### config.mk
export PLATFORM = asap7
export DESIGN_NAME = block_serializer
export DESIGN_NICKNAME = d
export VERILOG_FILES = /design/src/rtl/block_serializer.sv
export SDC_FILE = /design/constraint.sdc
export NUM_CORES = 1
export LEC_CHECK = 0
export BUFFER_PORTS_ARGS = -buffer_cell BUFx2_ASAP7_75t_R
export CORE_MARGIN = 3
export CORE_UTILIZATION = 60
export CORNER = TC
export CTS_BUF_LIST = BUFx8_ASAP7_75t_R
export DETAILED_ROUTE_END_ITERATION = 8
export GPL_TIMING_DRIVEN = 1
export PLACE_DENSITY_LB_ADDON = 0.25
export SETUP_SLACK_MARGIN = 40.0
export SYNTH_ARGS = -nofsm -noshare
export SYNTH_HDL_FRONTEND = slang
export SYNTH_SLANG_ARGS = --single-unit
### constraint.sdc
# times in ps, capacitances in fF
create_clock -name clk_in -period 964 [get_ports clk_in]
set_input_delay 192.8 -clock clk_in [delete_from_list [all_inputs] [get_ports clk_in]]
set_output_delay 192.8 -clock clk_in [all_outputs]
set_load 0.5 [all_outputs]
### src/rtl/block_serializer.sv
// block_serializer: captures a NUM_WORDS x WORD_W block in one cycle and streams it
// one word per valid/ready beat, lsb- or msb-first, with last marking and abort.
// Define BLOCK_SERIALIZER_PINGPONG_EN to add a shadow block for zero-bubble streaming.
module block_serializer #(
    parameter int NUM_WORDS = 16,
    parameter int WORD_W    = 8
) (
    input  logic                        clk_in,
    input  logic                        rst_in,
    input  logic                        load_valid_in,
    output logic                        load_ready_out,
    input  logic [NUM_WORDS*WORD_W-1:0] block_in,
    input  logic                        msb_first_in,
    input  logic                        abort_in,
    output logic [WORD_W-1:0]           out_data,
    output logic                        out_valid,
    input  logic                        out_ready_in,
    output logic                        out_last,
    output logic                        busy_out
);
    localparam int IW = $clog2(NUM_WORDS);
    localparam int BW = NUM_WORDS * WORD_W;
    localparam logic [IW-1:0] LAST_IDX = IW'(NUM_WORDS - 1);
    localparam logic [IW-1:0] ONE      = IW'(1);

    typedef enum logic {IDLE, STREAM} state_t;

    state_t        state_q, state_d;
    logic [BW-1:0] active_q, active_d;
    logic          msb_q, msb_d;
    logic [IW-1:0] idx_q, idx_d;
    logic [IW-1:0] term_idx;
    logic          beat, end_beat, load_acc;
`ifdef BLOCK_SERIALIZER_PINGPONG_EN
    logic [BW-1:0] shadow_q, shadow_d;
    logic          shadow_msb_q, shadow_msb_d;
    logic          shadow_full_q, shadow_full_d;
`endif

    // The terminal index follows the order bit of whichever block is active.
    assign term_idx = msb_q ? '0 : LAST_IDX;
    assign beat     = out_valid && out_ready_in;
    assign end_beat = beat && out_last;
    assign load_acc = load_valid_in && load_ready_out;
    // Output word is always taken from the registered active buffer, never from block_in.
    assign out_data = active_q[32'(idx_q) * WORD_W +: WORD_W];

    // State register.
    always_ff @(posedge clk_in or posedge rst_in) begin
        if (rst_in) state_q <= IDLE;
        else        state_q <= state_d;
    end

    // Next state: load starts a stream, abort or a final beat without a follow-on block ends it.
    always_comb begin
        state_d = state_q;
        if (state_q == IDLE) begin
            state_d = load_acc ? STREAM : IDLE;
        end else if (abort_in) begin
            state_d = IDLE;
        end else if (end_beat) begin
`ifdef BLOCK_SERIALIZER_PINGPONG_EN
            state_d = (shadow_full_q || load_acc) ? STREAM : IDLE;
`else
            state_d = IDLE;
`endif
        end
    end

    // Outputs decoded from state, index and shadow occupancy.
    always_comb begin
        out_valid = (state_q == STREAM);
        busy_out  = out_valid;
        out_last  = out_valid && (idx_q == term_idx);
`ifdef BLOCK_SERIALIZER_PINGPONG_EN
        load_ready_out = !shadow_full_q;
`else
        load_ready_out = (state_q == IDLE);
`endif
    end

    // Datapath registers: active block, its order bit and the word index.
    always_ff @(posedge clk_in or posedge rst_in) begin
        if (rst_in) begin
            active_q <= '0;
            msb_q    <= 1'b0;
            idx_q    <= '0;
        end else begin
            active_q <= active_d;
            msb_q    <= msb_d;
            idx_q    <= idx_d;
        end
    end

`ifdef BLOCK_SERIALIZER_PINGPONG_EN
    // Shadow block waiting behind the active one.
    always_ff @(posedge clk_in or posedge rst_in) begin
        if (rst_in) begin
            shadow_q      <= '0;
            shadow_msb_q  <= 1'b0;
            shadow_full_q <= 1'b0;
        end else begin
            shadow_q      <= shadow_d;
            shadow_msb_q  <= shadow_msb_d;
            shadow_full_q <= shadow_full_d;
        end
    end
`endif

    // Index stepping, block capture and (optionally) shadow fill/promotion; abort wins over all.
    always_comb begin
        active_d = active_q;
        msb_d    = msb_q;
        idx_d    = idx_q;
`ifdef BLOCK_SERIALIZER_PINGPONG_EN
        shadow_d      = shadow_q;
        shadow_msb_d  = shadow_msb_q;
        shadow_full_d = shadow_full_q;
`endif
        if (state_q == STREAM && abort_in) begin
`ifdef BLOCK_SERIALIZER_PINGPONG_EN
            shadow_full_d = 1'b0;
`endif
        end else begin
            if (beat && !out_last) idx_d = msb_q ? idx_q - ONE : idx_q + ONE;
`ifdef BLOCK_SERIALIZER_PINGPONG_EN
            if (end_beat && shadow_full_q) begin
                active_d      = shadow_q;
                msb_d         = shadow_msb_q;
                idx_d         = shadow_msb_q ? LAST_IDX : '0;
                shadow_full_d = 1'b0;
            end
`endif
            // A load while idle or on the final beat (shadow empty) goes straight to active.
            if (load_acc) begin
                if (state_q == IDLE || end_beat) begin
                    active_d = block_in;
                    msb_d    = msb_first_in;
                    idx_d    = msb_first_in ? LAST_IDX : '0;
                end
`ifdef BLOCK_SERIALIZER_PINGPONG_EN
                else begin
                    shadow_d      = block_in;
                    shadow_msb_d  = msb_first_in;
                    shadow_full_d = 1'b1;
                end
`endif
            end
        end
    end
endmodule

==> results.sh, run 1 <==
export IMPL_cts_tree="built"
export IMPL_p_int_uw=451.1
export IMPL_synth_seq_area_share_pct=51.46
export IMPL_overflow=0
export IMPL_synth_area_sq_um=98.71
export IMPL_cts_setup_buffers=0
export IMPL_path_cells="NOR2x1 > AO21x1 > AO221x1 > AND3x1 > NOR2x1 > BUFx2"
export IMPL_slowest_stage="DFFASRHQNx1"
export IMPL_period_share_pct=72.11
export IMPL_synthCells=640
export IMPL_start_kind="register"
export IMPL_cp_top_family="simple AND/OR/NAND/NOR gates"
export IMPL_yosys_top_cells_count="DFFASRHQNx1, OA21x2, NAND2x1"
export IMPL_yosysMostFrequentCell="DFFASRHQNx1"
export IMPL_sequentialPowerShare_pct=39.3
export IMPL_cts_buffers=17
export IMPL_die_area_sq_um=354.4
export IMPL_ctsResizeCount=0
export IMPL_htree_levels=4
export IMPL_finalSetupTns_ps=0
export IMPL_cp_depth=6
export IMPL_crit_buf_inv=1
export IMPL_yosys_area_share_simple_pct=18.77
export IMPL_synthToLayoutAreaGrowth_pct=20.61
export IMPL_cpMostUsedCell="NOR2x1"
export IMPL_synthArstFlopShare_pct=100.0
export IMPL_synth_xor_area_share_pct=0.1625
export IMPL_ant_nets=0
export IMPL_cp_slowest_stage_delay_ps=158
export IMPL_start_util_pct=62.10
export IMPL_buffer_ports_inserted=145
export IMPL_grt_start_max_net_pins=144
export IMPL_p_per_area_nw_per_um2=5836
export IMPL_synth_compound_area_share_pct=25.20
export IMPL_fillers=757
export IMPL_hpwl_microns=1910
export IMPL_cts_root_buf="BUFx8"
export IMPL_fmax_mhz=1438
export IMPL_clock_path_buffers=2
export IMPL_grt_pass1_wl_microns=3779
export IMPL_synth_ff_type="DFFASRHQNx1"
export IMPL_clock_latency_ps=68
export IMPL_slew_headroom_pct=12.37
export IMPL_cp_data_required_time_ps=771
export IMPL_grt_pass1_vias=6552
export IMPL_fin_crit_ps=695.2
export IMPL_vias=7333
export IMPL_drc=0
export IMPL_path_clk_slew_ps=16
export IMPL_synth_comb_area_leader="compound AO/OA/AOI/OAI gates"
export IMPL_synth_top_area_share_pct=51.46
export IMPL_vias_per_cell=7.355
export IMPL_instances_no_fill=997
export IMPL_r2r_cells=5
export IMPL_synth_seq_cells=134
export IMPL_hold_viol_final=0
export IMPL_yosysUniqueCellTypes=30
export IMPL_wl_per_cell_microns=2.552
export IMPL_layout_drive_gt1_share_pct=39.23
export IMPL_p_sw_share_pct=35.05
export IMPL_fin_skew_ps=8.411
export IMPL_cts_sinks=134
export IMPL_path_max_fanout=33
export IMPL_hold_slack_ps=69.76
export IMPL_num_nets_final=1027
export IMPL_hold_buffers=0
export IMPL_setup_viol=0
export IMPL_critPathKind="register to primary output"
export IMPL_rsz0062_at_grt="false"
export IMPL_yosys_warnings=1
export IMPL_die_y_microns=18.83
export IMPL_p_comb_share_pct=40.5
export IMPL_die_w_microns=18.83
export IMPL_ir_drop_uv=1647
export IMPL_dpl_cell_count=965
export IMPL_power_switching_uw=243.5
export IMPL_synth_avg_cell_area_sq_um=0.1542
export IMPL_report_final_slew_viol_count=0
export IMPL_drt_initial_drc_count=320
export IMPL_worstMarginPinSlew_ps=280.4
export IMPL_fp_row_count=46
export IMPL_fp_coreArea_sq_um=159.0
export IMPL_cp_end_kind="primary output"
export IMPL_antennaDiodeCount=0
export IMPL_synthAdderAreaFrac_pct=0.2068
export IMPL_hold_depth=2
export IMPL_io_pins=146
export IMPL_p_leak_uw=0.07662
export IMPL_drt_pass1_iterations=4
export IMPL_pwr_share_clk_pct=20.2
export IMPL_post_synth_top_area_cell="DFFASRHQNx1"
export IMPL_synth_area_leaders="DFFASRHQNx1, OA21x2, NAND2x1, AO21x1, AO221x1"
export IMPL_globalRouteTotalUtil_pct=8.455
export IMPL_gp_congestion=0.6007
export IMPL_cp_data_arrival_time_ps=502
export IMPL_outcome="finished, final reports clean"
export IMPL_cap_viol_max_count=0
export IMPL_hold_class="register to register"
export IMPL_drt_wl_total_microns=2544
[cells by family after synthesis]
logic type | Yosys count
other | 1
flip-flops | 134
XOR/XNOR | 1
buffers and inverters | 58
AND/OR/NAND/NOR | 207
adder cells (fa/ha/maj) | 1
AO/OA/AOI/OAI | 238
[state kept, by name, summed over array words and instances (netlist names)]
signal and flops:
msb_q 1, busy_out 1, active_q 128, idx_q 4
[through the flow]
step	setup WS [ps]	utilization, %	total power [uW]	cell area [sq um]
floorplan	409.7	-	506.4	104.5
global placement	365.8	72.10	550.2	114.6
detailed placement	353.6	72.10	553.4	114.6
CTS	283.6	74.89	693.5	119.0
global route	252.8	74.89	715.6	119.0
finish	268.8	74.89	694.7	119.0
[layout make-up]
class | count | area, sq um | area share [%]
Sequential cell | 134 | 50.80 | 42.67
Multi-Input combinational cell | 447 | 43.77 | 36.77
Timing Repair Buffer | 149 | 11.04 | 9.271
Tie cell | 134 | 5.861 | 4.923
Clock buffer | 20 | 3.499 | 2.939
Tap cell | 92 | 2.683 | 2.254
Clock inverter | 12 | 0.9477 | 0.7961
Inverter | 9 | 0.4520 | 0.3797
[worst register-to-register path, stage delays in order, from the launching register on]
cell	delay (ps)
DFFASRHQNx1	158
NOR2x1	140
AND4x1	53
OR4x1	39
OAI21x1	10
AO21x2	22
[placed cells by master, fill, tap and decap left out, drive strengths merged]
master     Yosys  routed
DFFASRHQN    134     134
AOI21          1       1
OR3            4       4
INV            9      21
OR2            2       2
OA211          1       1
AND3          18      18
OAI21          4       4
TIEHI          1     134
NAND3          1       1
OAI22          1       1
NAND2        130     130
AO221         32      32
NOR2          10      10
XNOR2          1       1
BUF           49     169
AND5           2       2
AO32           1       1
AND4           3       3
FA             1       1
OR4            1       1
OA21         131     131
AND2          36      36
AO21          67      67
[path summary, 6_finish.rpt]
kind	start	to	slack, ps
max in group asynchronous	rst_in	active_q[74]$_DFFE_PP0P_	632
min reg2reg	active_q[99]$_DFFE_PP0P_	active_q[99]$_DFFE_PP0P_	70
min in group asynchronous	rst_in	active_q[108]$_DFFE_PP0P_	143
max reg2reg	idx_q[0]$_DFFE_PP0N_	idx_q[2]$_DFFE_PP0N_	521
max	idx_q[0]$_DFFE_PP0N_	out_data[2]	269
min	active_q[99]$_DFFE_PP0P_	active_q[99]$_DFFE_PP0P_	70
[power groups by stage]
stage | registers (uW) | clock network, uW | logic (uW)
6_report | 273 | 141 | 281
5_1_grt | 276 | 146 | 293
4_1_cts | 272 | 141 | 280
3_5_place_dp | 274 | 0 | 279
3_3_place_gp | 275 | 0 | 275
2_1_floorplan | 256 | 0 | 250
[metal layers]
layer | vias to the layer above | part of all wire (%) | global-route usage (%) | wire length [microns]
M3 | 670 | 44 | 14.58 | 1113
M2 | 3927 | 30 | 16.95 | 751
M5 | 4 | 9.9 | 5.528 | 253
M4 | 149 | 17 | 5.044 | 426
M6 | 0 | 0 | 0 | 0
M7 | - | 0 | 0 | 0
M1 | 2583 | - | - | -
Note: power is estimated with default switching activity, not from simulation.
==> run 2, diff against run 1 <==
--- a/config.mk
+++ b/config.mk
@@ -7,7 +7,7 @@
 export LEC_CHECK = 0
 export BUFFER_PORTS_ARGS = -buffer_cell BUFx2_ASAP7_75t_R
 export CORE_MARGIN = 3
-export CORE_UTILIZATION = 60
+export CORE_UTILIZATION = 58
 export CORNER = TC
 export CTS_BUF_LIST = BUFx8_ASAP7_75t_R
 export DETAILED_ROUTE_END_ITERATION = 8
==> constraint.sdc (replaced) <==
# times in ps, capacitances in fF
create_clock -name clk_in -period 670 [get_ports clk_in]
set_input_delay 134 -clock clk_in [delete_from_list [all_inputs] [get_ports clk_in]]
set_output_delay 134 -clock clk_in [all_outputs]
set_load 0.5 [all_outputs]
==> results.sh, run 2 (synthesis gave the netlist of run 1 again) <==
export IMPL_hold_end="active_q[103]$_DFFE_PP0P_"
export IMPL_m4_usage_pct=5.132
export IMPL_ant_nets=0
export IMPL_hp_start="active_q[103]$_DFFE_PP0P_"
export IMPL_final_common_cell="BUFx2"
export IMPL_overflow=0
export IMPL_ctsResizeCount=0
export IMPL_hold_depth=2
export IMPL_fin_crit_ps=560.1
export IMPL_cp_top_family="flip-flops"
export IMPL_grt_start_max_net_pins=158
export IMPL_num_nets_final=1028
export IMPL_p_leak_uw=0.07598
export IMPL_fp_row_count=47
export IMPL_grt_pass1_vias=6595
export IMPL_drt_pass1_iterations=4
export IMPL_synthToLayoutAreaGrowth_pct=20.18
export IMPL_die_w_microns=19.05
export IMPL_cp_data_arrival_time_ps=426
export IMPL_drt_initial_drc_count=293
export IMPL_slowest_stage="DFFASRHQNx1"
export IMPL_vias=7262
export IMPL_finalPower_uw=979.4
export IMPL_r2r_end="idx_q[1]$_DFFE_PP0N_"
export IMPL_grt_pass1_wl_microns=3755
export IMPL_top_regs="active_q: 128 flops, idx_q: 4 flops"
export IMPL_critPathKind="register to primary output"
export IMPL_buffer_ports_inserted=145
export IMPL_die_area_sq_um=362.7
export IMPL_finalWorstSetupSlack_ps=109.9
export IMPL_cts_root_buf="BUFx8"
export IMPL_rsz0062_at_grt="false"
export IMPL_globalRouteTotalUtil_pct=8.291
export IMPL_place_ws_ps=183.2
export IMPL_hpwl_microns=1892
export IMPL_report_final_slew_viol_count=0
export IMPL_io_pins=146
export IMPL_cts_tree="built"
export IMPL_clock_path_buffers=2
export IMPL_start_util_pct=59.77
export IMPL_fin_skew_ps=3.362
export IMPL_m2_usage_pct=16.72
export IMPL_die_y_microns=19.05
export IMPL_hold_class="register to register"
export IMPL_antennaDiodeCount=0
export IMPL_vias_per_cell=7.291
export IMPL_cap_viol_max_count=0
export IMPL_cp_end_kind="primary output"
export IMPL_start_kind="register"
export IMPL_path_max_fanout=21
export IMPL_layout_drive_gt1_share_pct=38.80
export IMPL_r2r_cells=6
export IMPL_r2r_slack_ps=285
export IMPL_hold_viol_final=0
export IMPL_fmax_mhz=1785
export IMPL_path_cells="INVx1 > AO21x1 > AO221x1 > OA211x2 > NOR2x1 > BUFx2"
export IMPL_hold_buffers=0
export IMPL_cp_data_required_time_ps=536
export IMPL_drc=0
export IMPL_path_clk_slew_ps=16
export IMPL_finalSetupTns_ps=0
export IMPL_regArea_sq_um=50.80
export IMPL_drt_wl_total_microns=2518
export IMPL_fillers=819
export IMPL_outcome="finished, final reports clean"
export IMPL_wl_per_cell_microns=2.528
export IMPL_cp_slowest_stage_delay_ps=125
export IMPL_p_per_area_nw_per_um2=8256
export IMPL_cts_sinks=134
export IMPL_slew_headroom_pct=0.9962
export IMPL_multi_input_area_sq_um=43.77
export IMPL_fp_coreArea_sq_um=165.1
export IMPL_largest_reg_flops=128
export IMPL_gp_congestion=0.5987
export IMPL_final_cell_mix="BUFx2, DFFASRHQNx1, TIEHIx1, OA21x2, NAND2x1"
export IMPL_crit_buf_inv=2
export IMPL_worstMarginPinSlew_ps=316.8
export IMPL_instances_no_fill=996
export IMPL_grt_busiest_layer="M2"
export IMPL_dpl_cell_count=968
export IMPL_period_share_pct=83.60
export IMPL_grt_use_m3_pct=13.73
export IMPL_ir_drop_uv=2245
export IMPL_rr_startpoint="idx_q[1]$_DFFE_PP0N_"
export IMPL_clock_latency_ps=62
export IMPL_regMostFlops="active_q"
export IMPL_cts_buffers=17
export IMPL_htree_levels=4
export IMPL_cts_setup_buffers=0
export IMPL_setup_viol=0
-- run 2: per-layer routing --
| layer | part of all wire [%] | routed length, microns |
|---|---|---|
| M7 | 0 | 0 |
| M6 | 0 | 0 |
| M2 | 30 | 756 |
| M5 | 11 | 271 |
| M4 | 17 | 435 |
| M3 | 42 | 1055 |
-- run 2: tightest hold or removal path, cell delays in order, from the launching register on --
cell	delay [ps]
DFFASRHQNx1	57
NAND2x1	11
OA21x2	16
-- run 2: worst max-delay path by stage --
| stage | start | to | slack [ps] | depth (start not counted) |
|---|---|---|---|---|
| after floorplan | rst_in | active_q[0]$_DFFE_PP0P_ | 175 | 1 |
| after detailed placement | idx_q[2]$_DFFE_PP0N_ | out_data[7] | 183 | 6 |
| after global routing | idx_q[2]$_DFFE_PP0N_ | out_data[7] | 96 | 6 |
| final | idx_q[2]$_DFFE_PP0N_ | out_data[7] | 110 | 6 |
| after global placement | idx_q[2]$_DFFE_PP0N_ | out_data[7] | 190 | 6 |
| after CTS | idx_q[2]$_DFFE_PP0N_ | out_data[7] | 117 | 6 |
-- run 2: where the power goes --
part / switching, uW / total, uW / internal [uW]
clock: 82.9 / 181 / 98.5
sequential: 67.5 / 386 / 318
combinational: 188 / 412 / 224
total: 338 / 979 / 641
-- run 2: final cells by class --
type                    instances  area share (%)
multi-input cells             447           36.90
repair buffers                150           9.427
flip-flops and latches        134           42.82
well taps                      94           2.311
inverters                       9          0.3810
clock inverters                 9          0.4179
tie cells                     134           4.941
clock buffers                  19           2.802
-- run 2: per-stage QoR --
stage               instance area [sq um]  hold slack [ps]  util [%]
floorplan                           104.5            67.61         -
global placement                    114.8            69.16     69.52
detailed placement                  114.8            69.65     69.52
CTS                                 118.6            69.50     71.83
global route                        118.6            70.91     71.83
finish                              118.6            69.38     71.83
==> run 3, diff against run 2 <==
--- a/config.mk
+++ b/config.mk
@@ -5,6 +5,7 @@
 export SDC_FILE = /design/constraint.sdc
 export NUM_CORES = 1
 export LEC_CHECK = 0
+export ABC_AREA = 1
 export BUFFER_PORTS_ARGS = -buffer_cell BUFx2_ASAP7_75t_R
 export CORE_MARGIN = 3
 export CORE_UTILIZATION = 58
==> constraint.sdc (replaced) <==
# times in ps, capacitances in fF
create_clock -name clk_in -period 539 [get_ports clk_in]
set_input_delay 107.8 -clock clk_in [delete_from_list [all_inputs] [get_ports clk_in]]
set_output_delay 107.8 -clock clk_in [all_outputs]
set_load 0.5 [all_outputs]
==> results.sh, run 3 <==
export IMPL_rsz0062_at_grt="false"
export IMPL_cpMostUsedCell="NAND2x1"
export IMPL_grt_pass1_vias=6585
export IMPL_grt_start_max_net_pins=97
export IMPL_io_pins=146
export IMPL_p_comb_share_pct=42.4
export IMPL_synth_area_leaders="DFFASRHQNx1, AO21x1, NOR2x1, AOI211x1, AO22x1"
export IMPL_fillers=823
export IMPL_synth_ff_type="DFFASRHQNx1"
export IMPL_hold_viol_final=0
export IMPL_hold_slack_ps=62.42
export IMPL_hold_class="primary input to register"
export IMPL_drt_pass1_iterations=4
export IMPL_drt_m2_wl_microns=766
export IMPL_period_share_pct=88.17
export IMPL_p_leak_uw=0.07162
export IMPL_slew_headroom_pct=23.76
export IMPL_post_synth_top_area_cell="DFFASRHQNx1"
export IMPL_antennaDiodeCount=0
export IMPL_utilization_pct=73.21
export IMPL_cp_end_kind="primary output"
export IMPL_grt_pass1_wl_microns=3711
export IMPL_cap_viol_max_count=0
export IMPL_cp_slowest_stage_delay_ps=64
export IMPL_yosysUniqueCellTypes=26
export IMPL_yosysMostFrequentCell="AO21x1"
export IMPL_die_w_microns=19.03
export IMPL_largest_reg_flops=128
export IMPL_path_max_fanout=24
export IMPL_slowest_stage="DFFASRHQNx1"
export IMPL_setup_viol=0
export IMPL_start_kind="register"
export IMPL_layout_drive_gt1_share_pct=22.77
export IMPL_path_cells="BUFx3 > NAND2x1 > INVx3 > AO22x1 > AOI211x1 > OAI21x1 > NAND2x1 > BUFx2"
export IMPL_fin_crit_ps=475.2
export IMPL_final_cell_mix="AO21x1, BUFx2, NOR2x1, DFFASRHQNx1, TIEHIx1"
export IMPL_synth_seq_area_share_pct=51.55
export IMPL_synthCells=634
export IMPL_synth_avg_cell_area_sq_um=0.1554
export IMPL_synth_compound_area_share_pct=28.55
export IMPL_cts_sinks=134
export IMPL_p_sw_share_pct=38.81
export IMPL_yosys_area_share_simple_pct=14.29
export IMPL_htree_levels=4
export IMPL_fmax_mhz=2104
export IMPL_power_switching_uw=468.0
export IMPL_ir_drop_uv=3729
export IMPL_instances_no_fill=1003
export IMPL_cts_tree="built"
export IMPL_vias_per_cell=7.064
export IMPL_synth_seq_cells=134
export IMPL_critPathKind="register to primary output"
export IMPL_synth_top_area_share_pct=51.55
export IMPL_ant_nets=0
export IMPL_wl_per_cell_microns=2.464
export IMPL_buffer_ports_inserted=145
export IMPL_die_y_microns=19.03
export IMPL_pwr_share_clk_pct=21.4
export IMPL_die_area_sq_um=362.3
export IMPL_cp_data_arrival_time_ps=367
export IMPL_drc=0
export IMPL_dpl_cell_count=969
export IMPL_cp_data_required_time_ps=431
export IMPL_sequentialPowerShare_pct=36.3
export IMPL_synth_xor_area_share_pct=0.6806
export IMPL_synthAdderAreaFrac_pct=0.2071
export IMPL_clock_path_buffers=2
export IMPL_clock_latency_ps=63
export IMPL_synth_area_sq_um=98.55
export IMPL_report_final_slew_viol_count=0
export IMPL_globalRouteTotalUtil_pct=8.152
export IMPL_synth_comb_area_leader="compound AO/OA/AOI/OAI gates"
export IMPL_synthToLayoutAreaGrowth_pct=22.18
export IMPL_regMostFlops="active_q"
export IMPL_cts_buffers=17
export IMPL_finalPower_uw=1206
export IMPL_num_nets_final=1031
export IMPL_synthArstFlopShare_pct=100.0
export IMPL_yosys_top_cells_count="AO21x1, NOR2x1, DFFASRHQNx1"
export IMPL_gp_congestion=0.5685
export IMPL_hpwl_microns=1887
export IMPL_worstMarginPinSlew_ps=244.0
export IMPL_fin_skew_ps=4.006
export IMPL_vias=7085
export IMPL_route_m4_wl_microns=364
export IMPL_fp_coreArea_sq_um=164.5
export IMPL_yosys_warnings=1
export IMPL_fp_row_count=47
export IMPL_wl_m3_microns=1108
export IMPL_path_clk_slew_ps=18
export IMPL_outcome="finished, final reports clean"
export IMPL_finalSetupTns_ps=0
export IMPL_drt_wl_total_microns=2471
export IMPL_top_regs="active_q: 128 flops, idx_q: 4 flops"
export IMPL_drt_initial_drc_count=231
export IMPL_start_util_pct=59.92
export IMPL_p_int_uw=737.7
export IMPL_final_common_cell="AO21x1"
export IMPL_cts_root_buf="BUFx8"
export IMPL_p_per_area_nw_per_um2=10010
export IMPL_overflow=0
[run 3: kinds of logic after synthesis]
family,count (synthesis)
AO/OA/AOI/OAI,273
AND/OR/NAND/NOR,158
flip-flops,134
buffers and inverters,63
XOR/XNOR,4
adder cells (fa/ha/maj),1
other,1
[run 3: worst paths after layout]
| kind | from | end | slack [ps] | depth (start not counted) |
|---|---|---|---|---|
| min | block_in[108] | active_q[108]$_DFFE_PP0P_ | 62 | 2 |
| max reg2reg | idx_q[3]$_DFFE_PP0N_ | idx_q[2]$_DFFE_PP0N_ | 202 | 7 |
| min in group asynchronous | rst_in | active_q[124]$_DFFE_PP0P_ | 84 | 2 |
| max in group asynchronous | rst_in | active_q[85]$_DFFE_PP0P_ | 311 | 3 |
| max | idx_q[0]$_DFFE_PP0N_ | out_data[0] | 64 | 8 |
| min reg2reg | active_q[98]$_DFFE_PP0P_ | active_q[98]$_DFFE_PP0P_ | 77 | 2 |
[run 3: critical path, delay by kind of cell (launching register included)]
| family | cells | cell delay, ps |
|---|---|---|
| buffers and inverters | 3 | 100 |
| AO/OA/AOI/OAI | 3 | 74 |
| flip-flops | 1 | 64 |
| AND/OR/NAND/NOR | 2 | 56 |
[run 3: per-stage QoR]
stage | cell area (sq um) | worst slack, ps
after floorplan | 104.4 | 69.73
after global placement | 115.3 | 91.91
after detailed placement | 115.3 | 85.85
after CTS | 120.3 | 49.63
after global routing | 120.4 | 46.13
final | 120.4 | 63.77
[run 3: metal layers]
| metal | vias to the layer above | GRT usage [%] |
|---|---|---|
| M7 | - | 0 |
| M6 | 0 | 0 |
| M5 | 2 | 5.091 |
| M4 | 122 | 4.426 |
| M3 | 574 | 14.76 |
| M2 | 3828 | 16.17 |
| M1 | 2559 | - |
[run 3: repair_timing]
| item | CTS | global route |
|---|---|---|
| setup buffers | 2 | 0 |
| hold buffers | 0 | 0 |
| setup endpoints to repair | 8 | 8 |
| resized for setup | 1 | 3 |
[run 3: power groups by stage]
| stage | logic, uW | clock network [uW] | registers (uW) |
|---|---|---|---|
| 5_1_grt | 536 | 268 | 441 |
| 6_report | 511 | 258 | 437 |
| 4_1_cts | 509 | 259 | 436 |
| 3_5_place_dp | 501 | 0 | 444 |
| 2_1_floorplan | 434 | 0 | 424 |
| 3_3_place_gp | 493 | 0 | 444 |
[run 3: layout make-up]
type                    instances  area, sq um  share of cell area, %
clock inverters                11        1.094                 0.9082
repair buffers                158        12.17                  10.11
well taps                      94        2.741                  2.277
multi-input cells             436        43.22                  35.89
tie cells                     134        5.861                  4.868
clock buffers                  21        3.674                  3.052
inverters                      15       0.8456                 0.7023
flip-flops and latches        134        50.80                  42.19
